[src/rtl/fifo_ctrl_pkg.sv]
// Shared types and default sizing for the board FIFO access controller.
package fifo_ctrl_pkg;
    localparam int DEF_DATA_W    = 4;
    localparam int DEF_DEPTH     = 512;
    localparam int DEF_DB_CYCLES = 500000;

    typedef enum logic [1:0] {IDLE, WR, RD, RD_CAP} state_e;
    typedef enum logic {DIR_WR, DIR_RD} dir_e;
endpackage

[src/rtl/fifo_access_ctrl_btn_conditioner.sv]
// Pushbutton conditioner: 2-FF synchronizer, consecutive-cycle debounce and
// a one-cycle pulse when the debounced level rises.
module btn_conditioner
    import fifo_ctrl_pkg::*;
#(
    parameter int DB_CYCLES = DEF_DB_CYCLES
) (
    input  logic clk,
    input  logic reset,
    input  logic btn,
    output logic rise
);
    localparam int DB_W = $clog2(DB_CYCLES + 1);

    logic            sync1, sync2, level;
    logic [DB_W-1:0] db_cnt;

    always_ff @(posedge clk) begin
        if (reset) begin
            sync1  <= 1'b0;
            sync2  <= 1'b0;
            level  <= 1'b0;
            rise   <= 1'b0;
            db_cnt <= '0;
        end else begin
            sync1 <= btn;
            sync2 <= sync1;
            rise  <= 1'b0;
            // Any cycle where the synced level agrees with the debounced one restarts the count
            if (sync2 != level) begin
                if (db_cnt == DB_W'(DB_CYCLES - 1)) begin
                    level  <= sync2;
                    rise   <= sync2;
                    db_cnt <= '0;
                end else begin
                    db_cnt <= db_cnt + 1'b1;
                end
            end else begin
                db_cnt <= '0;
            end
        end
    end
endmodule

[src/rtl/fifo_access_ctrl.sv]
// Serializes button-driven writes/reads to the board FIFO, tracks exact
// occupancy, and blocks overflow/underflow with sticky error flags.
module fifo_access_ctrl
    import fifo_ctrl_pkg::*;
#(
    parameter int DATA_W    = DEF_DATA_W,
    parameter int DEPTH     = DEF_DEPTH,
    parameter int CNT_W     = 10,
    parameter int DB_CYCLES = DEF_DB_CYCLES
) (
    input  logic              clk,
    input  logic              reset,
    input  logic              wr_btn,
    input  logic              rd_btn,
    input  logic [DATA_W-1:0] wr_data,
    input  logic [DATA_W-1:0] fifo_q,
    output logic              fifo_wrreq,
    output logic              fifo_rdreq,
    output logic [DATA_W-1:0] fifo_data,
    output logic [DATA_W-1:0] rd_data,
    output logic              rd_valid,
    output logic [CNT_W-1:0]  count,
    output logic              full,
    output logic              empty,
    output logic              err_overflow,
    output logic              err_underflow,
    output logic              busy
);
    state_e state, next_state;
    dir_e   last_served;
    logic   wr_rise, rd_rise;
    logic   pend_wr, pend_rd;
    logic   grant_wr, grant_rd;

    btn_conditioner #(.DB_CYCLES(DB_CYCLES)) u_wr_btn (
        .clk(clk), .reset(reset), .btn(wr_btn), .rise(wr_rise)
    );
    btn_conditioner #(.DB_CYCLES(DB_CYCLES)) u_rd_btn (
        .clk(clk), .reset(reset), .btn(rd_btn), .rise(rd_rise)
    );

    assign full  = (count == CNT_W'(DEPTH));
    assign empty = (count == '0);
    assign busy  = (state != IDLE);
    // Strobes drop in the very cycle reset is sampled, not one later
    assign fifo_wrreq = (state == WR) && !reset;
    assign fifo_rdreq = (state == RD) && !reset;

    always_comb begin
        next_state = state;
        grant_wr   = 1'b0;
        grant_rd   = 1'b0;
        case (state)
            IDLE: begin
                if (pend_wr && (!pend_rd || last_served == DIR_RD)) begin
                    grant_wr = 1'b1;
                    if (!full) next_state = WR;
                end else if (pend_rd) begin
                    grant_rd = 1'b1;
                    if (!empty) next_state = RD;
                end
            end
            WR:      next_state = IDLE;
            RD:      next_state = RD_CAP;
            RD_CAP:  next_state = IDLE;
            default: next_state = IDLE;
        endcase
    end

    always_ff @(posedge clk) begin
        if (reset) begin
            state         <= IDLE;
            pend_wr       <= 1'b0;
            pend_rd       <= 1'b0;
            last_served   <= DIR_RD;
            count         <= '0;
            fifo_data     <= '0;
            rd_data       <= '0;
            rd_valid      <= 1'b0;
            err_overflow  <= 1'b0;
            err_underflow <= 1'b0;
        end else begin
            state   <= next_state;
            pend_wr <= (pend_wr && !grant_wr) || wr_rise;
            pend_rd <= (pend_rd && !grant_rd) || rd_rise;
            if (grant_wr) begin
                last_served <= DIR_WR;
                if (full) err_overflow <= 1'b1;
                else      fifo_data    <= wr_data;
            end
            if (grant_rd) begin
                last_served <= DIR_RD;
                if (empty) err_underflow <= 1'b1;
            end
            if (state == WR) count <= count + 1'b1;
            if (state == RD) count <= count - 1'b1;
            rd_valid <= (state == RD_CAP);
            if (state == RD_CAP) rd_data <= fifo_q;
        end
    end
endmodule

[config.mk]
export PLATFORM = ihp-sg13g2
export DESIGN_NAME = fifo_access_ctrl
export DESIGN_NICKNAME = d
export VERILOG_FILES = /design/src/rtl/fifo_ctrl_pkg.sv /design/src/rtl/fifo_access_ctrl_btn_conditioner.sv /design/src/rtl/fifo_access_ctrl.sv
export SDC_FILE = /design/constraint.sdc
export NUM_CORES = 1
export LEC_CHECK = 0
export ABC_AREA = 1
export BUFFER_PORTS_ARGS = -buffer_cell sg13g2_buf_2
export CAP_MARGIN = 25
export CORE_MARGIN = 20
export CORE_UTILIZATION = 55
export CTS_BUF_LIST = sg13g2_buf_4
export CTS_CLUSTER_SIZE = 5
export DETAILED_ROUTE_END_ITERATION = 10
export PLACE_DENSITY = 0.79
export SLEW_MARGIN = 40
export SYNTH_ARGS = -nofsm -noshare
export SYNTH_HDL_FRONTEND = slang
export SYNTH_SLANG_ARGS = --single-unit
[constraint.sdc]
create_clock -name clk -period 1.7 [get_ports clk]
set_input_delay 0.34 -clock clk [delete_from_list [all_inputs] [get_ports clk]]
set_output_delay 0.34 -clock clk [all_outputs]
set_load 0.01 [all_outputs]
[ihp-sg13g2_excerpts/config.mk]
# From ihp-sg13g2/config.mk (excerpt)
# A value set with ?= is a default, which the design's own settings replace.
export DONT_USE_CELLS += \
sg13g2_lgcp_1 \
sg13g2_sighold \
sg13g2_slgcp_1 \
sg13g2_dfrbp_2
export CORE_MARGIN ?= 17.5
export PLACE_DENSITY ?= 0.65
export MIN_ROUTING_LAYER    ?= Metal2
export MAX_ROUTING_LAYER    ?= Metal5
[ihp-sg13g2_excerpts/tech.lef]
# From ihp-sg13g2/lef/sg13g2_tech.lef (excerpt)
LAYER Metal1
  TYPE ROUTING ;
  DIRECTION HORIZONTAL ;
  PITCH 0.42 ;
  WIDTH 0.16 ;
END Metal1
LAYER Metal2
  TYPE ROUTING ;
  DIRECTION VERTICAL ;
  PITCH 0.48 ;
  WIDTH 0.20 ;
END Metal2
LAYER Metal3
  TYPE ROUTING ;
  DIRECTION HORIZONTAL ;
  PITCH 0.42 ;
  WIDTH 0.20 ;
END Metal3
LAYER Metal4
  TYPE ROUTING ;
  DIRECTION VERTICAL ;
  PITCH 0.48 ;
  WIDTH 0.20 ;
END Metal4
LAYER Metal5
  TYPE ROUTING ;
  DIRECTION HORIZONTAL ;
  PITCH 0.42 ;
  WIDTH 0.20 ;
END Metal5
# From ihp-sg13g2/lef/sg13g2_stdcell.lef (excerpt)
SITE CoreSite
  CLASS CORE ;
  SIZE 0.48 BY 3.78 ;
END CoreSite
[ihp-sg13g2_excerpts/setRC.tcl]
# From ihp-sg13g2/setRC.tcl (excerpt)
# kohm/um and pF/um, for estimates until the routed wires are extracted.
set_layer_rc -layer Metal2 -resistance 2.53519E-03 -capacitance 1.69121E-04
set_layer_rc -layer Metal3 -resistance 1.54329E-03 -capacitance 1.82832E-04
set_layer_rc -layer Metal4 -resistance 6.31424E-04 -capacitance 1.66454E-04
set_layer_rc -layer Metal5 -resistance 6.84051E-04 -capacitance 8.57431E-05
set_wire_rc -signal -resistance 2.07259E-03 -capacitance 1.73072E-04
set_wire_rc -clock -resistance 2.48603E-03 -capacitance 1.44812E-04
[ihp-sg13g2_excerpts/cells.lib]
/* Parts of the Liberty data used for synthesis and timing (excerpt, values as in the source).
   Cells: for some kinds of gate, the type with the most instances after synthesis of the first run.
   It also covers part of the worst setup path after synthesis of the first run. Delay tables are
   given for some arcs of that path. The other tables are samples, cut to their first index points.
   Other cells, attributes and tables are omitted. */
/* ihp-sg13g2/lib/sg13g2_stdcell_typ_1p20V_25C.lib */
library (sg13g2_stdcell_typ_1p20V_25C) {
  delay_model : table_lookup;
  capacitive_load_unit (1,pf);
  leakage_power_unit : "1pW";
  time_unit : "1ns";
  voltage_unit : "1V";
  nom_temperature : 25;
  nom_voltage : 1.2;
  operating_conditions (sg13g2_stdcell_typ_1p20V_25C) {
    process : 1;
    temperature : 25;
    voltage : 1.2;
  }
  power_lut_template (POWER_7x7ds1) {
    variable_1 : input_transition_time;
    variable_2 : total_output_net_capacitance;
  }
  lu_table_template (TIMING_DELAY_7x7ds1) {
    variable_1 : input_net_transition;
    variable_2 : total_output_net_capacitance;
  }
  power_lut_template (passive_POWER_7x1ds1) {
    variable_1 : input_transition_time;
  }
  cell (sg13g2_a21oi_1) {
    area : 9.072;
    cell_leakage_power : 114.477;
    pin (Y) {
      direction : "output";
      function : "!((A1*A2)+B1)";
      max_capacitance : 0.3;
    }
    pin (A1) {
      direction : "input";
      capacitance : 0.00301392;
    }
    pin (A2) {
      direction : "input";
      capacitance : 0.00304949;
    }
    pin (B1) {
      direction : "input";
      capacitance : 0.00287829;
    }
  }
  cell (sg13g2_dfrbpq_1) {
    area : 48.9888;
    cell_leakage_power : 510.516;
    pin (Q) {
      direction : "output";
      function : "IQ";
      max_capacitance : 0.3;
      timing () {
        related_pin : "CLK";
        timing_sense : non_unate;
        timing_type : rising_edge;
        cell_rise (TIMING_DELAY_7x7ds1) {
          index_1 ("0.0186, 0.0966, 0.174, 0.3294, 0.6408, 1.263, 2.5074");
          index_2 ("0.001, 0.0234, 0.039, 0.0648, 0.108, 0.18, 0.3");
          values ( \
            "0.156312, 0.221556, 0.264872, 0.336742, 0.456284, 0.655461, 0.98727", \
            "0.193883, 0.259702, 0.303134, 0.374646, 0.494267, 0.693571, 1.02603", \
            "0.219552, 0.28525, 0.328671, 0.400172, 0.519756, 0.718981, 1.05283", \
            "0.258003, 0.323679, 0.367198, 0.438686, 0.558207, 0.75734, 1.0894", \
            "0.313349, 0.378983, 0.422406, 0.494019, 0.613563, 0.812697, 1.14462", \
            "0.389671, 0.455303, 0.498808, 0.570266, 0.689911, 0.889149, 1.22102", \
            "0.492522, 0.55849, 0.601935, 0.673454, 0.793027, 0.992345, 1.32417" \
          );
        }
      }
    }
    pin (CLK) {
      direction : "input";
      capacitance : 0.00276968;
      internal_power () {
        rise_power (passive_POWER_7x1ds1) {
          index_1 ("0.0186, 0.0966, 0.174");
          values ( \
            "0.0110468, 0.0106605, 0.0106869" \
          );
        }
      }
    }
    pin (D) {
      direction : "input";
      capacitance : 0.00141962;
    }
    pin (RESET_B) {
      direction : "input";
      capacitance : 0.00508666;
    }
    ff (IQ,IQN) {
      clear : "RESET_B'";
      clocked_on : "CLK";
      next_state : "D";
    }
  }
  cell (sg13g2_inv_1) {
    area : 5.4432;
    cell_leakage_power : 63.0032;
    pin (Y) {
      direction : "output";
      function : "!(A)";
      max_capacitance : 0.3;
    }
    pin (A) {
      direction : "input";
      capacitance : 0.00286745;
    }
  }
  cell (sg13g2_nand2_1) {
    area : 7.2576;
    cell_leakage_power : 81.2456;
    pin (Y) {
      direction : "output";
      function : "!(A*B)";
      max_capacitance : 0.3;
    }
    pin (A) {
      direction : "input";
      capacitance : 0.00288593;
    }
    pin (B) {
      direction : "input";
      capacitance : 0.00297812;
    }
  }
  cell (sg13g2_nand4_1) {
    area : 10.8864;
    pin (Y) {
      direction : "output";
      function : "!(A*B*C*D)";
      max_capacitance : 0.3;
      timing () {
        related_pin : "A";
        timing_sense : negative_unate;
        timing_type : combinational;
        cell_fall (TIMING_DELAY_7x7ds1) {
          index_1 ("0.0186, 0.0966, 0.174, 0.3294, 0.6408, 1.263, 2.5074");
          index_2 ("0.001, 0.0234, 0.039, 0.0648, 0.108, 0.18, 0.3");
          values ( \
            "0.0571422, 0.23621, 0.358715, 0.560983, 0.899797, 1.46363, 2.40448", \
            "0.0832838, 0.269501, 0.392465, 0.595222, 0.934148, 1.49842, 2.43911", \
            "0.101703, 0.302745, 0.426483, 0.629321, 0.968394, 1.53301, 2.47339", \
            "0.128065, 0.362824, 0.492718, 0.69756, 1.03638, 1.60097, 2.54196", \
            "0.166688, 0.458366, 0.607765, 0.829731, 1.17673, 1.74079, 2.68016", \
            "0.222943, 0.598115, 0.783269, 1.04512, 1.43144, 2.02012, 2.9652", \
            "0.306275, 0.798252, 1.03454, 1.36326, 1.83016, 2.50546, 3.51282" \
          );
        }
      }
    }
    pin (A) {
      direction : "input";
      capacitance : 0.00287103;
    }
    pin (B) {
      direction : "input";
      capacitance : 0.00301034;
    }
    pin (C) {
      direction : "input";
      capacitance : 0.00302907;
    }
    pin (D) {
      direction : "input";
      capacitance : 0.00299934;
    }
  }
  cell (sg13g2_nor2_1) {
    area : 7.2576;
    cell_leakage_power : 82.9235;
    pin (Y) {
      direction : "output";
      function : "!(A+B)";
      max_capacitance : 0.3;
      internal_power () {
        related_pin : "B";
        rise_power (POWER_7x7ds1) {
          index_1 ("0.0186, 0.0966");
          index_2 ("0.001, 0.0234, 0.039");
          values ( \
            "0.00214703, 0.00254861, 0.00255102", \
            "0.00206685, 0.00230515, 0.00233929" \
          );
        }
      }
    }
    pin (A) {
      direction : "input";
      capacitance : 0.00304068;
    }
    pin (B) {
      direction : "input";
      capacitance : 0.00291906;
    }
  }
  cell (sg13g2_nor3_2) {
    area : 16.3296;
    pin (Y) {
      direction : "output";
      function : "!(A+B+C)";
      max_capacitance : 0.6;
      timing () {
        related_pin : "C";
        timing_sense : negative_unate;
        timing_type : combinational;
        cell_rise (TIMING_DELAY_7x7ds1) {
          index_1 ("0.0186, 0.0966, 0.174, 0.3294, 0.6408, 1.263, 2.5074");
          index_2 ("0.001, 0.0468, 0.078, 0.1296, 0.216, 0.36, 0.6");
          values ( \
            "0.0462979, 0.253526, 0.390759, 0.617562, 0.997037, 1.62928, 2.68308", \
            "0.0695274, 0.282839, 0.420789, 0.648393, 1.02916, 1.66096, 2.71514", \
            "0.0837911, 0.313448, 0.451341, 0.678827, 1.05892, 1.69223, 2.74592", \
            "0.103388, 0.372808, 0.514885, 0.74282, 1.1224, 1.75539, 2.80949", \
            "0.131708, 0.469908, 0.631673, 0.872589, 1.25616, 1.88833, 2.94145", \
            "0.171893, 0.606864, 0.806901, 1.08925, 1.50625, 2.1514, 3.20189", \
            "0.229713, 0.794729, 1.05377, 1.40776, 1.91268, 2.63493, 3.73142" \
          );
        }
      }
    }
    pin (A) {
      direction : "input";
      capacitance : 0.00575969;
    }
    pin (B) {
      direction : "input";
      capacitance : 0.0057518;
    }
    pin (C) {
      direction : "input";
      capacitance : 0.00557185;
    }
  }
}
# == After elaboration in Yosys (flattened, before gate mapping) ==
# Index checks and enable logic that the tools add are counted.
# classes
n_eq_ne,11
mul,0
n_lt_le_gt_ge,0
mux,12
reduce_logical,28
n_bitwise,5
n_addsub,4
shifts,0
div,0
# ops
cell,n
adder 19 x 1 -> 19 bit (second input constant),2
== test 19 bit (second input constant),2
two-way mux 10 bit,2
OR reduction 3 bit,4
adder 10 x 1 -> 10 bit (second input constant),1
== test 10 bit (second input constant),1
logical NOT 10 bit,1
AND reduction 2 bit,5
subtractor 10 x 1 -> 10 bit (second input constant),1
!= test 3 bit (second input constant),3
two-way mux 2 bit,4
one-hot mux 2 bit (3 select lines),1
logical AND 1 bit,5
two-way mux 1 bit,5
inverter 1 bit,5
== test 2 bit (second input constant),2
logical NOT 1 bit,4
nonzero test 2 bit,2
OR reduction 2 bit,2
logical OR 1 bit,3
AND reduction 3 bit,1
== test 2 x 1 -> 1 bit (second input constant),1
logical NOT 2 bit,1
!= test 1 bit,2
# word_totals
latchBits,0
romBits,0
wordCells,80
memories,0
reg_bits,72
output_inout_bits,26
inputBits,12
ram_bits,0

# == Logic depth before layout (Yosys ltp) ==
# Gate-level depths: netlist of the first run.
# depth
depth_word,8
ltp_mapped,16
ltp_nobuf,16

# == Modules after synthesis ==
# A second synthesis of the first run with hierarchy kept.
# unflattened
cells_unflattened,406
hier_area_um2,6441.1
# modules_own_cells
mod,area_each_um2,n_inst,seq_area_each_um2,cells_each
btn_conditioner,1905.1,2,1126.7,115
fifo_access_ctrl,2630.9,1,1273.7,176

# == Least setup slack after synthesis of the first run ==
# Ideal clock, no wire load.
# synth_timing
kind,register to register
from,register u_rd_btn.db_cnt[0]
to,register u_rd_btn.db_cnt[16]
arrival_time_ps,1359
synth_period_minus_slack_ps,1479
required_time_ps,1580
stages_incl_launch_ff,10
slack_ps,221
setup_time_ps,120
n_path_buf,0
path_cell_list,dfrbpq_1 nand3_1 nor3_2 nand4_1 nor3_2 nand4_1 nor3_2 nand2_1 xnor2_1 nor2_2
# synth_between
elab_chain_len,2
elab_cells_between_ends,3
cone_classes,1 x add/sub; 1 x eq/ne; 1 x reduce/logical
# synth_lines
item,line,text
start: declaration,fifo_access_ctrl_btn_conditioner.sv:16,logic [DB_W-1:0] db_cnt;
start signal: assignment,fifo_access_ctrl_btn_conditioner.sv:36,db_cnt <= db_cnt + 1'b1;
branches (longest 2 deep; another with adder 19 x 1 -> 19 bit),--,
# Several ways; the timed one is not identified.
# A chain may end at the register's enable or synchronous reset.

# == Worst setup path after layout of the first run ==
# layout_timing
from,register u_rd_btn.db_cnt[0]
to,register u_rd_btn.db_cnt[15]
# Same word-level chain as after synthesis.

# == Cells and area after synthesis of the first run, for the excerpt's cell types ==
# synth_cells_by_type
lib_cell,n,total_area_um2
dfrbpq_1,72,3527.2
nor2_1,67,486.3
inv_1,61,332.0
nand2_1,28,203.2
a21oi_1,27,244.9
nand4_1,6,65.3
nor3_2,3,49.0
other types (21),135,1386.2
total,399,6294.2

# == Cell delays on the worst setup path before layout of the first run ==
# Ideal clock, no wire load.
# synth_path_start
kind,register to register
launch_clock_arrival_ns,0.0000
# synth_path_arcs
lib_cell,pins,edge_in_out,input_transition_ns,load_cap_pF,arc_delay_ns,out_arrival_ns
dfrbpq_1,CLK to Q,rise to rise,0.0000,0.0122,0.1800,0.1800
nand3_1,B to Y,rise to fall,0.0602,0.0111,0.1300,0.3099
nor3_2,C to Y,fall to rise,0.1168,0.0118,0.1245,0.4344
nand4_1,A to Y,rise to fall,0.1219,0.0111,0.1751,0.6096
nor3_2,C to Y,fall to rise,0.1660,0.0118,0.1360,0.7456
nand4_1,A to Y,rise to fall,0.1286,0.0111,0.1773,0.9229
nor3_2,C to Y,fall to rise,0.1670,0.0226,0.1899,1.1128
nand2_1,A to Y,rise to fall,0.1897,0.0051,0.0928,1.2056
xnor2_1,B to Y,fall to fall,0.0701,0.0055,0.1116,1.3172
nor2_2,B to Y,fall to rise,0.0544,0.0014,0.0418,1.3590
# synth_capture
arrival_time_ns,1.3590
required_time_ns,1.5796
slack_ns,0.2206

==> impl.org, run 1 <==
** Outcome
- The run finished, with violations left.
- The checks that failed: max-fanout violations.

** CTS
- Clock Path Buffers :: 2
- The cell sitting at the root of the clock tree is a sg13g2_buf_4.
- The clock drives 72 sinks.
- Clock tree from TritonCTS :: done
- The later pin in the worst-skew pair is clocked with a latency of 280 ps.
- CTS H-Tree Depth :: 4
- Number of buffers created by CTS :: 17
- Hold bufs inserted after CTS :: 0
- Clock-pin slew was measured on the worst setup and hold paths at approximately 40 ps.

** Floorplanning
- Boundary Pins :: 38
- Die W :: about 150 microns
- Total Die Area :: between 20000 and 25000 sq um
- After floorplanning, the core was divided into 27 placement rows.
- Well-Tap Cells :: 0
- The die is around 150 microns tall.
- Starting Density :: 0.579
- The core region is 10900 sq um.

** Pwr
- Power density relative to cell area :: slightly below 400 nW/um^2
- Across the VDD grid, the largest voltage drop is 3290 uV.
- Of the total power, the share spent switching nets is 0.136.
- For this design the static power due to leakage is approximately 0.23 uW.
- Fraction of power consumed by sequential logic :: 0.738
- Total Power :: 3100 uW
- Comb pwr share :: 0.017
- The analysis attributes to net switching a power of 422 uW.
- Internal power component :: around 2700 uW
- The share of total power dissipated in the clock network is 0.245.

** STA
- The worst path needs 1680 ps of the cycle, external delays included.
- Setup total negative slack on the finished layout was measured at 0 ps.
- Post-route worst setup slack :: around 24 ps
- The final count of pins violating max slew is 0.
- The max-fanout violation count came to 1.
- Worst slew margin relative to its limit :: 0.907
- Final setup violating endpoints :: 0
- Dividing the final minimum period by the clock period gives 0.986.
- Final Hold Fails :: 0
- Worst slew pin tran :: 234 ps
- Worst clock skew :: around 6.3 ps
- Setup repair after global routing could not meet its margin everywhere.
- Maximum clock frequency :: 597 MHz

** Global route
- Entering global routing, the biggest net connects 17 pins.
- The via count of the first global-routing pass was about 2800.
- Antenna violations before repair :: 0
- Global routing finished with a remaining overflow of 0.
- The first global-routing pass estimated between 15000 and 20000 microns of wire.
- In the global route stage, overall resource usage came out at 0.0637.

** Setup path
- The critical path in this run is classified as register to register.
- The most numerous cell type found on the critical path is sg13g2_nor3_2.
- STA puts the critical path data arrival time at 1840 ps.
- For flop-to-flop paths, the worst setup slack is approximately 24 ps.
- Endpoint of the lowest-slack register-to-register path :: u_rd_btn.db_cnt[15]$_SDFF_PP0_
- The slowest stage of the critical path belongs to the cell sg13g2_nor3_2.
- Type of element capturing the critical path :: register
- At the worst endpoint, the required time is 1860 ps.
- Together, buffers and inverters on the worst path number 1.
- The critical path starts at u_rd_btn.db_cnt[0]$_SDFF_PP0_.
- Depth of the worst register-to-register path :: 9
- The signal on the critical path passes through nand3_1, nor3_2, nand4_1, nor3_2, nand4_1, nor3_2, buf_1, xnor2_1, nor2_1.
- Startpoint type of the worst setup path :: register
- On the worst path, the slowest cell contributes a delay of about 230 ps.
- Crit path max-delay family :: simple AND/OR/NAND/NOR gates
- Worst-path maximum fanout :: 6
- Start of the worst register-to-register path :: u_rd_btn.db_cnt[0]$_SDFF_PP0_

** Logic synthesis
- Among all flip-flop cells after synthesis, the most frequent one is sg13g2_dfrbpq_1.
- For this run, the number of Yosys warnings is 1.
- The cell count after synthesis came out at between 300 and 400.
- Averaged over all synthesized cells, the footprint is about 16 sq um.
- The share of the Yosys chip area taken by registers is 0.560.
- Post-synth cell types :: 28
- The mapped netlist covers ~6300 sq um.
- Synthesized flop and latch total :: 72

** Routing
- Detailed routing placed a total of approximately 540 microns of wire on Metal4.
- Vias after detailed routing :: between 3000 and 4000
- Using the TritonRoute via totals, the vias-per-cell ratio works out to about 5.2.
- After detailed routing, the Metal3 layer carries between 4000 and 5000 microns of wire.
- For this run, design rule violations remaining after detail routing come to 0.
- Post-DR wirelength/cell :: around 18 microns
- Metal2 wire length :: between 5000 and 6000 microns
- The first TritonRoute pass finished after 4 iterations.
- Starting DRC count in detailed routing :: 200
- Summed over all layers, the routed wires come to about 11000 microns.
- The detail route stage leaves a number of antenna-violating nets equal to 0.

** Run
- Max-cap violations in this run came to 0.

** Place
- Once detailed placement completed, the half-perimeter wirelength came to about 7500 microns.
- Final weighted congestion in routability-driven placement :: between 0.5 and 0.6
- Placement-stage worst setup slack :: 11.1 ps
- Total of buffers placed on input and output ports :: 37

** Finish
- Share of final-layout standard cells stronger than drive strength 1 :: 0.139
- Counting the fill cells in the layout gives ~500.
- Area of combinational cells with multiple inputs :: ~2400 sq um
- Final #Nets :: 587
- In the final layout, flip-flops and latches occupy ~3500 sq um.
- The number of antenna diodes in the final layout is 0.
- Compared with the post-synthesis result, the final layout area differs by 24.3%.

** Hold path
- The worst hold path begins at wr_btn.
- In this run the worst hold path is classified as input pin to register.
- The path with the worst hold slack has its endpoint at u_wr_btn.sync1$_SDFF_PP0_.
- Cell depth of the worst min-delay path :: 2
==> worst register-to-register path, stage delays in order (launching register included) <==
cell and delay, ps:
sg13g2_dfrbpq_2 190, sg13g2_nand3_1 140, sg13g2_nor3_2 160, sg13g2_nand4_1 220, sg13g2_nor3_2 140, sg13g2_nand4_1 200
sg13g2_nor3_2 230, sg13g2_buf_1 130, sg13g2_xnor2_1 110, sg13g2_nor2_1 50
==> synth_stat cells (7+ instances only) <==
| cell | instances | area share |
|---|---|---|
| sg13g2_dfrbpq_1 | 72 | 0.56 |
| sg13g2_nor2_1 | 67 | 0.077 |
| sg13g2_inv_1 | 61 | 0.053 |
| sg13g2_nor3_1 | 36 | 0.052 |
| sg13g2_nand2_1 | 28 | 0.032 |
| sg13g2_a21oi_1 | 27 | 0.039 |
| sg13g2_o21ai_1 | 20 | 0.029 |
| sg13g2_nor2b_1 | 10 | 0.014 |
| sg13g2_nor4_1 | 10 | 0.017 |
| sg13g2_xnor2_1 | 9 | 0.021 |
| sg13g2_nand3_1 | 8 | 0.012 |
| sg13g2_buf_1 | 7 | 0.0081 |
| sg13g2_nand2_2 | 7 | 0.012 |
==> area by class of cell <==
class                      count  share of cell area
clock buffer                  17              0.0315
clock inverter                 8             0.00557
inverter                      61              0.0424
multi-input combinational    257               0.305
sequential                    72               0.452
tie                           72              0.0668
timing repair buffer          94              0.0969
==> timing repair <==
action | in CTS | in global routing
endpoints found under the setup margin | 1 | 9
pin swaps | 1 | 16
gates resized for setup | 0 | 6
setup buffers | 2 | 40
==> registers in the layout, indices dropped and copies added (netlist names), 2 cells and up <==
register / cells
u_wr_btn.db_cnt: 19
u_rd_btn.db_cnt: 19
rd_data: 4
count: 10
fifo_data: 4
state: 2
==> worst max-delay path by stage <==
stage	to	depth (start not counted)	slack (ps)
final	u_rd_btn.db_cnt[15]$_SDFF_PP0_	9	20
after CTS	u_rd_btn.db_cnt[16]$_SDFF_PP0_	9	60
after floorplan	u_rd_btn.db_cnt[16]$_SDFF_PP0_	9	220
after global routing	u_rd_btn.db_cnt[18]$_SDFF_PP0_	8	-110
after global placement	u_wr_btn.db_cnt[16]$_SDFF_PP0_	16	140
after detailed placement	u_wr_btn.db_cnt[16]$_SDFF_PP0_	16	10
==> stage by stage <==
step / area, sq um / hold slack (ps) / utilization / cells
after CTS: 7510 / 193 / 0.690 / 541
after floorplan: 6810 / 246 / - / 470
after detailed placement: 7200 / 257 / 0.662 / 514
after global placement: 7200 / 251 / 0.662 / 514
final: 7820 / 207 / 0.719 / 581
after global routing: 7820 / 170 / 0.719 / 581
==> layout by cell type (no fill, tap or decap), drive strengths merged, types with 4 or more instances in the layout <==
cell    synthesis  final
nor2           71     71
xnor2           9      9
nor2b          13     13
dfrbpq         72     72
nand2          35     35
nand3           8      8
a21oi          28     28
nand4           6      6
nor4           11     11
o21ai          20     20
buf             8    111
xor2            4      4
nor3           39     39
tiehi           1     72
inv            61     69
==> cells by family after synthesis <==
family | Yosys count | synth area share
other | 1 | 0.00115
flip-flops | 72 | 0.560
XOR/XNOR | 13 | 0.0300
AO/OA/AOI/OAI | 51 | 0.0770
buffers and inverters | 69 | 0.0623
AND/OR/NAND/NOR | 193 | 0.269
==> routing by layer <==
metal / share of wire / up-vias / GRT usage
Metal5: 0.0016 / - / 0
Metal4: 0.051 / 2 / 0
Metal3: 0.40 / 96 / 0.101
Metal2: 0.54 / 1293 / 0.162
Metal1: - / 1640 / -
==> power groups by stage <==
stage                     Sequential [uW]  Clock (uW)  Combinational [uW]
after floorplan                      2320           0                32.9
after global placement               2320           0                47.5
after detailed placement             2320           0                48.6
after CTS                            2290         774                48.8
after global routing                 2290         843                61.5
final                                2290         760                53.2
Note: power is estimated with default switching activity, not from simulation.
==> run 2, diff against run 1 <==
Settings changed: CORE_UTILIZATION 55 to 31, PLACE_DENSITY 0.79 to 0.49.
==> run 2 against run 1 <==
  * The flow still finishes with violations (max-fanout violations)
  * Count of clock-buffer cells in the layout unchanged
  * Flip-flop and latch count unchanged
  * Final area down 2.5%
  * Clock power up 2%
  * Utilization down 32 points
  * Register-to-register slack better by 80 ps
  * First-iteration DRC count down 50%
  * Power up 0.46%
  * Worst hold slack about the same
  * Fmax up 4.8%
  * Largest power group unchanged
==> impl.org, run 2 (same netlist as run 1, synthesis figures left out) <==
** CTS
- Root buffer cell :: sg13g2_buf_4
- The clock passes through at most 2 buffers.
- For this design, the sink count on the clock tree is 72.
- Clock-pin slew reported for the worst setup and hold paths after clock tree synthesis :: around 40 ps
- CTS H-Tree Depth :: 4
- TritonCTS built the clock tree.
- Clock tree synthesis inserted a total of 17 buffers.
- The later pin in the worst-skew pair is clocked with a latency of ~290 ps.

** Routing
- Remaining number of nets flagged by the antenna check after routing :: 0
- In the routed layout, each cell is associated on average with a via count of between 4 and 5.
- Detailed routing placed a total of approximately 54 microns of wire on Metal4.
- DR pass1 iterations :: 4
- The detailed router put a total of between 5000 and 6000 microns of wire on Metal2.
- For this block, the initial DRC count from the detailed router was 100.
- Wirelength, routed :: between 9000 and 10000 microns
- Vias after detailed routing :: between 2000 and 3000
- Metal3 WL post-DR :: ~4600 microns
- For this run, design rule violations remaining after detail routing come to 0.
- Post-DR wirelength/cell :: 17.9 microns

** Setup path
- The worst setup path is captured at a register.
- For flop-to-flop paths, the worst setup slack is between 100 and 150 ps.
- STA puts the critical path data required time at between 1500 and 2000 ps.
- Worst Path Arrival :: approximately 1800 ps
- Cell occurring most often along the worst timing path :: sg13g2_nand2_2
- Of all nets on the critical path, the largest fanout is 6.
- The signal on the critical path passes through nand2_2, nor2b_2, nand2_2, nor2_2, nand2_2, nor2b_2, nand2_2, nor2_2, nand2_2, nor2b_2, nand2_2, nor4_2, buf_2, buf_1, a21oi_2, nor2_2.
- Grouping stages by cell kind, the critical path spends the most delay in simple AND/OR/NAND/NOR gates.
- The critical path is of the register to register type.
- Worst path bufs/invs :: 2
- The endpoint identified for the worst register-to-register timing path is u_wr_btn.db_cnt[18]$_SDFF_PP0_.
- Start of the worst register-to-register path :: u_wr_btn.db_cnt[0]$_SDFF_PP0_
- Library cell contributing the largest single delay on the critical path :: sg13g2_dfrbpq_2
- CP max stage delay :: around 200 ps
- STA classifies the critical path startpoint as a register.
- Crit. path cell count :: 16
- Depth of the worst register-to-register path :: 16

** Run
- Max-cap violations in this run came to 0.

** Floorplanning
- Starting Density :: 0.326
- The design received a total of 0 well taps at floorplan.
- Boundary Pins :: 38
- Die W :: around 180 microns
- Total Die Area :: approximately 33000 sq um
- Core box area :: 19300 sq um
- Height of the chip :: between 150 and 200 microns
- Row count :: 36

** STA
- Final setup violating endpoints :: 0
- Minimum clock period :: approximately 1600 ps
- The final count of pins violating max slew came to 0.
- Unrepaired setup endpoints after global routing :: yes
- Adding up every negative setup slack in the final design gives 0 ps.
- The tightest hold path in the finished design has a slack of 207 ps.
- Final Hold Fails :: 0
- Final critical-path share of the clock period :: 0.941
- Worst slew margin relative to its limit :: 0.896
- The max-fanout violation count is 1.
- Maximum clock frequency :: roughly 630 MHz
- For the pin with the worst max-slew slack, the measured transition is approximately 260 ps.
- Worst clock skew :: approximately 8 ps

** Place
- Final weighted congestion in routability-driven placement :: between 0.5 and 0.6
- Once detailed placement completed, the half-perimeter wirelength came to roughly 7500 microns.
- The count of buffers added on input and output ports is 37.

** Global route
- After global routing the overflow that remains totals 0.
- The number of antenna violations at the first check in global routing is 0.
- Global-route wire length before repair :: 16400 microns
- For this run, global-route usage on Metal4 was measured as 0.
- The via count of the first global-routing pass was around 2800.
- In the global route stage, Metal2 resource usage came out at 0.102.
- Grt peak-use layer :: Metal2
- Maximum number of pins on one net before global-route repair :: 17
- Global-route track usage on Metal3 :: 0.0720
- Global router's overall resource usage :: 0.0426

** Finish
- Regs by FF count :: u_rd_btn.db_cnt: 19 flops, u_wr_btn.db_cnt: 19 flops, count: 10 flops
- At the end of the flow, the number of nets in the layout was 559.
- After filler insertion, the fill cell instance count of the layout stands at about 1300.
- Most frequent standard cell in the layout excluding fill and tap cells :: sg13g2_tiehi
- Sequential cell area in the final layout :: 3530 sq um
- Commonest cells after routing, fill and taps aside :: sg13g2_tiehi, sg13g2_dfrbpq_1, sg13g2_inv_1
- Area of combinational cells with multiple inputs :: about 2400 sq um
- Area delta synth->final :: 21.2%
- Share of final-layout standard cells stronger than drive strength 1 :: 0.150
- Inserted Diodes :: 0

** Outcome
- Failing checks :: max-fanout violations
- Status :: finished with violations

** Hold path
- Start point of the worst hold path :: rd_btn
- Type of the most critical hold path :: input pin to register
- Worst hold path endpoint :: u_rd_btn.sync1$_SDFF_PP0_
- Cell depth of the worst min-delay path :: 2

** Pwr
- In this run the static leakage power is 0.741 uW.
- Total power for the finished layout comes to 3120 uW.
- The worst-case IR drop observed on VDD is around 2500 uV.
- For this design the ratio of total power to cell area is 409 nW/um^2.
[run 2: changes by cell type in the layout (fill, tap and decap cells not counted), moves of 2 or more]
cell	change
sg13g2_nor2_1	-3
sg13g2_buf_1	-27
sg13g2_dfrbpq_2	-2
sg13g2_nor2_2	+3
sg13g2_dfrbpq_1	+2
sg13g2_a21oi_2	+2
sg13g2_a21oi_1	-2
[run 2: timing repair]
action | in CTS | in global routing
setup buffers | 0 | 11
gates resized for setup | 0 | 9
setup endpoints to repair | 0 | 12
hold buffers | 0 | 0
[run 2: layout make-up]
| type | count | share of cell area |
|---|---|---|
| Clock buffer | 17 | 0.0323 |
| Clock inverter | 8 | 0.00571 |
| Inverter | 61 | 0.0435 |
| Multi-Input combinational cell | 257 | 0.315 |
| Sequential cell | 72 | 0.463 |
| Tie cell | 72 | 0.0685 |
| Timing Repair Buffer | 66 | 0.0718 |
[run 2: power breakdown]
group | total (uW) | internal (uW) | switching [uW]
Combinational | 50.9 | 13.7 | 37.2
Sequential | 2290 | 2290 | 1.78
Clock | 777 | 378 | 399
Total | 3120 | 2680 | 438
[run 2: worst max-delay path by stage]
stage,startpoint,end,slack (ps)
after floorplan,u_rd_btn.db_cnt[0]$_SDFF_PP0_,u_rd_btn.db_cnt[16]$_SDFF_PP0_,220
after global placement,u_wr_btn.db_cnt[0]$_SDFF_PP0_,u_wr_btn.db_cnt[16]$_SDFF_PP0_,110
after detailed placement,u_wr_btn.db_cnt[0]$_SDFF_PP0_,u_wr_btn.db_cnt[16]$_SDFF_PP0_,50
after CTS,u_wr_btn.db_cnt[0]$_SDFF_PP0_,u_wr_btn.db_cnt[16]$_SDFF_PP0_,5
after global routing,u_wr_btn.db_cnt[0]$_SDFF_PP0_,u_wr_btn.db_cnt[18]$_SDFF_PP0_,-40
final,u_wr_btn.db_cnt[0]$_SDFF_PP0_,u_wr_btn.db_cnt[18]$_SDFF_PP0_,100
[run 2: per-layer routing]
layer | up-vias | share of wire
Metal1 | 1591 | -
Metal3 | 14 | 0.47
Metal5 | - | 0
Metal4 | 0 | 0.0054
Metal2 | 1156 | 0.53
[run 2: metrics by stage]
| step | cell area, sq um | util | std cells | setup WS, ps |
|---|---|---|---|---|
| 3_5_place_dp | 7220 | 0.373 | 517 | 45.8 |
| 4_1_cts | 7510 | 0.388 | 542 | 4.71 |
| 6_report | 7630 | 0.395 | 553 | 100 |
| 2_1_floorplan | 6810 | - | 470 | 221 |
| 5_1_grt | 7630 | 0.395 | 553 | -40.7 |
| 3_3_place_gp | 7220 | 0.373 | 517 | 110 |
[run 2: worst reg2reg max path: cells and delay by family, from the launching register on]
| kind | cells | stage delay (ps) |
|---|---|---|
| flops | 1 | 200 |
| simple gates | 13 | 1010 |
| compound gates | 1 | 60 |
| buf+inv | 2 | 230 |
==> run 3, diff against run 2 <==
Settings changed: CORE_MARGIN 20 to 25.
==> run 3 against run 2 <==
  * Largest cell class unchanged
  * Fmax grew 2.2%
  * Critical endpoint is now u_wr_btn.db_cnt[17]$_SDFF_PP0_
  * Global-route usage shrank 0.35 points
  * Setup slack gained 34 ps
  * Clock power grew 1%
  * Die area grew 11%
  * Clock skew is essentially flat
  * First-iteration DRC count shrank 21%
  * Largest power group unchanged
  * Power grew 0.27%
  * Count of clock-buffer cells in the layout is the same
  * Critical path depth shrank 1
  * The flow still finishes with violations (max-fanout violations)
  * Sequential share of layout area shrank 0.11 points
  * Routed wire length grew 1.9%
==> impl.org, run 3 (same netlist as run 1, synthesis figures left out) <==
** Outcome
- Status :: finished with violations
- Failing checks :: max-fanout violations

** CTS
- In this run the deepest clock path goes through 2 buffers.
- TritonCTS built the clock tree.
- The clock tree synthesis step divided the H-tree into 4 levels.
- Root buffer cell :: sg13g2_buf_4
- Hold bufs inserted after CTS :: 0
- Counting every sink on the clock net gives between 70 and 80.
- Clock-pin slew was measured on the worst setup and hold paths at 40 ps.
- Clock latency on the worst-skew pair, taken at its later pin, is 290 ps.
- TritonCTS created 17 clock buffers.

** Routing
- Starting DRC count in detailed routing :: just under 80
- Across all layers, the routed design uses 2806 vias.
- The detail route stage leaves a number of antenna-violating nets equal to 0.
- Wirelength, routed :: roughly 10000 microns
- Using the TritonRoute via totals, the vias-per-cell ratio works out to about 5.0.
- For this run, design rule violations remaining after detail routing come to 0.
- DR pass1 iterations :: 4
- Post-DR wirelength/cell :: around 18 microns

** STA
- Final setup violating endpoints :: 0
- Across all hold checks on the routed design, the worst slack comes to between 200 and 250 ps.
- Count of pins over their slew limit :: 0
- Worst slew pin tran :: around 230 ps
- Setup repair after global routing could not meet its margin everywhere.
- Final critical-path share of the clock period :: 0.921
- On the final layout, the worst clock skew is a little over 8 ps.
- Maximum clock frequency :: approximately 640 MHz
- Worst slew margin relative to its limit :: 0.909
- The max-fanout violation count was 1.
- The total count of hold-check failures in the final report came to 0.
- The smallest clock period supported by the final layout is computed as around 1600 ps.

** Pwr
- Static leakage power :: 0.776 uW
- The share of total power dissipated in the clock network is 0.251.
- In this run the power spent charging and discharging nets is between 400 and 500 uW.
- VDD sags by at most roughly 4800 uV.
- The share of total power dissipated in combinational logic is 0.016.
- The share of total power dissipated in sequential elements is 0.732.
- Power density relative to cell area :: about 400 nW/um^2
- Internal power component :: approximately 2700 uW
- Of the total power, the share spent switching nets is 0.143.

** Global route
- Entering global routing, the biggest net connects 17 pins.
- Number of global-route vias before repair :: just under 3000
- Remaining Overflow, GRT :: 0
- Global-route wire length before repair :: between 15000 and 20000 microns
- Antenna violations before repair :: 0
- Global router's overall resource usage :: 0.0392

** Setup path
- Register-to-Register Setup Slack :: roughly 130 ps
- Critical Path RT :: between 1500 and 2000 ps
- Startpoint type of the worst setup path :: register
- Start-to-end type of the worst setup path :: register to register
- Of all nets on the critical path, the largest fanout is 5.
- Start of the worst register-to-register path :: u_wr_btn.db_cnt[0]$_SDFF_PP0_
- Data on the critical path arrives at its endpoint at between 1500 and 2000 ps.
- The worst register-to-register path ends at u_wr_btn.db_cnt[17]$_SDFF_PP0_.
- STA classifies the critical path endpoint as a register.
- Measured in cells, the most critical reg-to-reg path has a length of 15.

** Floorplanning
- Well-Tap Cells :: 0
- For this design the top-level I/O count stands at 38.
- Starting Density :: 0.318
- Measured along the y axis, the die boundary spans a little under 200 microns.
- The die covers 37100 sq um.
- The core region is 19800 sq um.
- The floorplan has 37 rows.
- Die W :: ~190 microns

** Run
- Max capacitance violation total :: 0

** Finish
- The largest registers in the layout are u_rd_btn.db_cnt: 19 flops, u_wr_btn.db_cnt: 19 flops, count: 10 flops.
- Relative to the synthesized area, the layout overhead comes to 21.4%.
- Inserted Diodes :: 0
- Leaving out fill and tap cells, the most frequent cell in the layout is sg13g2_tiehi.
- Once layout is complete, the utilization of the core stands at 0.386.
- Commonest cells after routing, fill and taps aside :: sg13g2_tiehi, sg13g2_dfrbpq_1, sg13g2_inv_1
- Final #Nets :: between 500 and 600
- In the final layout, the share of cells above drive strength 1 is 0.144.
- After filler insertion, the fill cell instance count of the layout stands at about 1300.

** Hold path
- The path class of the tightest hold or removal check is input pin to register.
- The worst hold path begins at rd_btn.
- Cell depth of the worst min-delay path :: 2
- The worst hold path terminates at u_rd_btn.sync1$_SDFF_PP0_.

** Place
- Detailed placement ended at an HPWL of around 7700 microns.
- The count of buffers added on input and output ports is 37.
- Routability-driven placement finished with a final weighted congestion of between 0.5 and 0.6.
[run 3: changes by cell type in the layout (fill, tap and decap cells not counted), sizes merged]
cell,previous run,this run
buf,83,87
[run 3: area by class of cell]
type / count / area (sq um) / area share
inverters: 61 / 332 / 0.0434
multi-input cells: 257 / 2390 / 0.313
repair buffers: 70 / 581 / 0.0760
flip-flops and latches: 72 / 3530 / 0.462
tie cells: 72 / 523 / 0.0684
clock inverters: 8 / 43.5 / 0.00570
clock buffers: 17 / 247 / 0.0323
[run 3: routing by layer]
metal	vias up	global-route usage	routed length, microns
Metal5	-	0	0
Metal4	0	0	112
Metal3	23	0.0694	4930
Metal2	1187	0.0891	5070
Metal1	1596	-	-
[run 3: metrics by stage]
step / setup WS, ps / total power (uW) / instance area [sq um] / instances / TNS (ps)
6_report: 135 / 3130 / 7640 / 557 / 0
2_1_floorplan: 221 / 2350 / 6810 / 470 / 0
3_3_place_gp: 122 / 2370 / 7230 / 519 / 0
4_1_cts: 46.8 / 3160 / 7520 / 544 / 0
5_1_grt: -15.3 / 3230 / 7640 / 557 / -30.5
3_5_place_dp: 60.2 / 2370 / 7230 / 519 / 0
[run 3: timing repair]
item | 4_1_cts | 5_1_grt
endpoints found under the hold margin | 0 | 0
setup endpoints to repair | 0 | 12
gates resized for setup | 0 | 5
setup buffers | 0 | 13
[run 3: how the worst max path moves through the flow]
stage / from / to / slack (ps) / depth (start not counted)
detailed placement: u_wr_btn.db_cnt[0]$_SDFF_PP0_ / u_wr_btn.db_cnt[16]$_SDFF_PP0_ / 60 / 16
CTS: u_wr_btn.db_cnt[0]$_SDFF_PP0_ / u_wr_btn.db_cnt[16]$_SDFF_PP0_ / 50 / 16
floorplan: u_rd_btn.db_cnt[0]$_SDFF_PP0_ / u_rd_btn.db_cnt[16]$_SDFF_PP0_ / 220 / 9
global placement: u_wr_btn.db_cnt[0]$_SDFF_PP0_ / u_wr_btn.db_cnt[16]$_SDFF_PP0_ / 120 / 16
global route: u_rd_btn.db_cnt[0]$_SDFF_PP0_ / u_rd_btn.db_cnt[16]$_SDFF_PP0_ / -20 / 9
finish: u_wr_btn.db_cnt[0]$_SDFF_PP0_ / u_wr_btn.db_cnt[17]$_SDFF_PP0_ / 130 / 15
[run 3: critical path: stages, from the launching register on]
cell and delay, ps:
sg13g2_dfrbpq_1 210, sg13g2_nand2_2 70, sg13g2_nor2b_2 80, sg13g2_nand2_2 70
sg13g2_nor2_2 80, sg13g2_nand2_2 60, sg13g2_nor2b_2 80, sg13g2_nand2_2 70
sg13g2_nor2_2 80, sg13g2_nand2_2 70, sg13g2_nor2b_2 80, sg13g2_nand2_2 80
sg13g2_nor4_2 140, sg13g2_buf_2 130, sg13g2_nand2b_1 80, sg13g2_a21oi_1 80
[run 3: power groups by stage]
stage	Clock, uW	Combinational (uW)	Sequential [uW]
finish	786	51.1	2290
global route	888	59.9	2280
CTS	822	50.4	2290
detailed placement	0	50.1	2320
global placement	0	50.1	2320
floorplan	0	32.9	2320
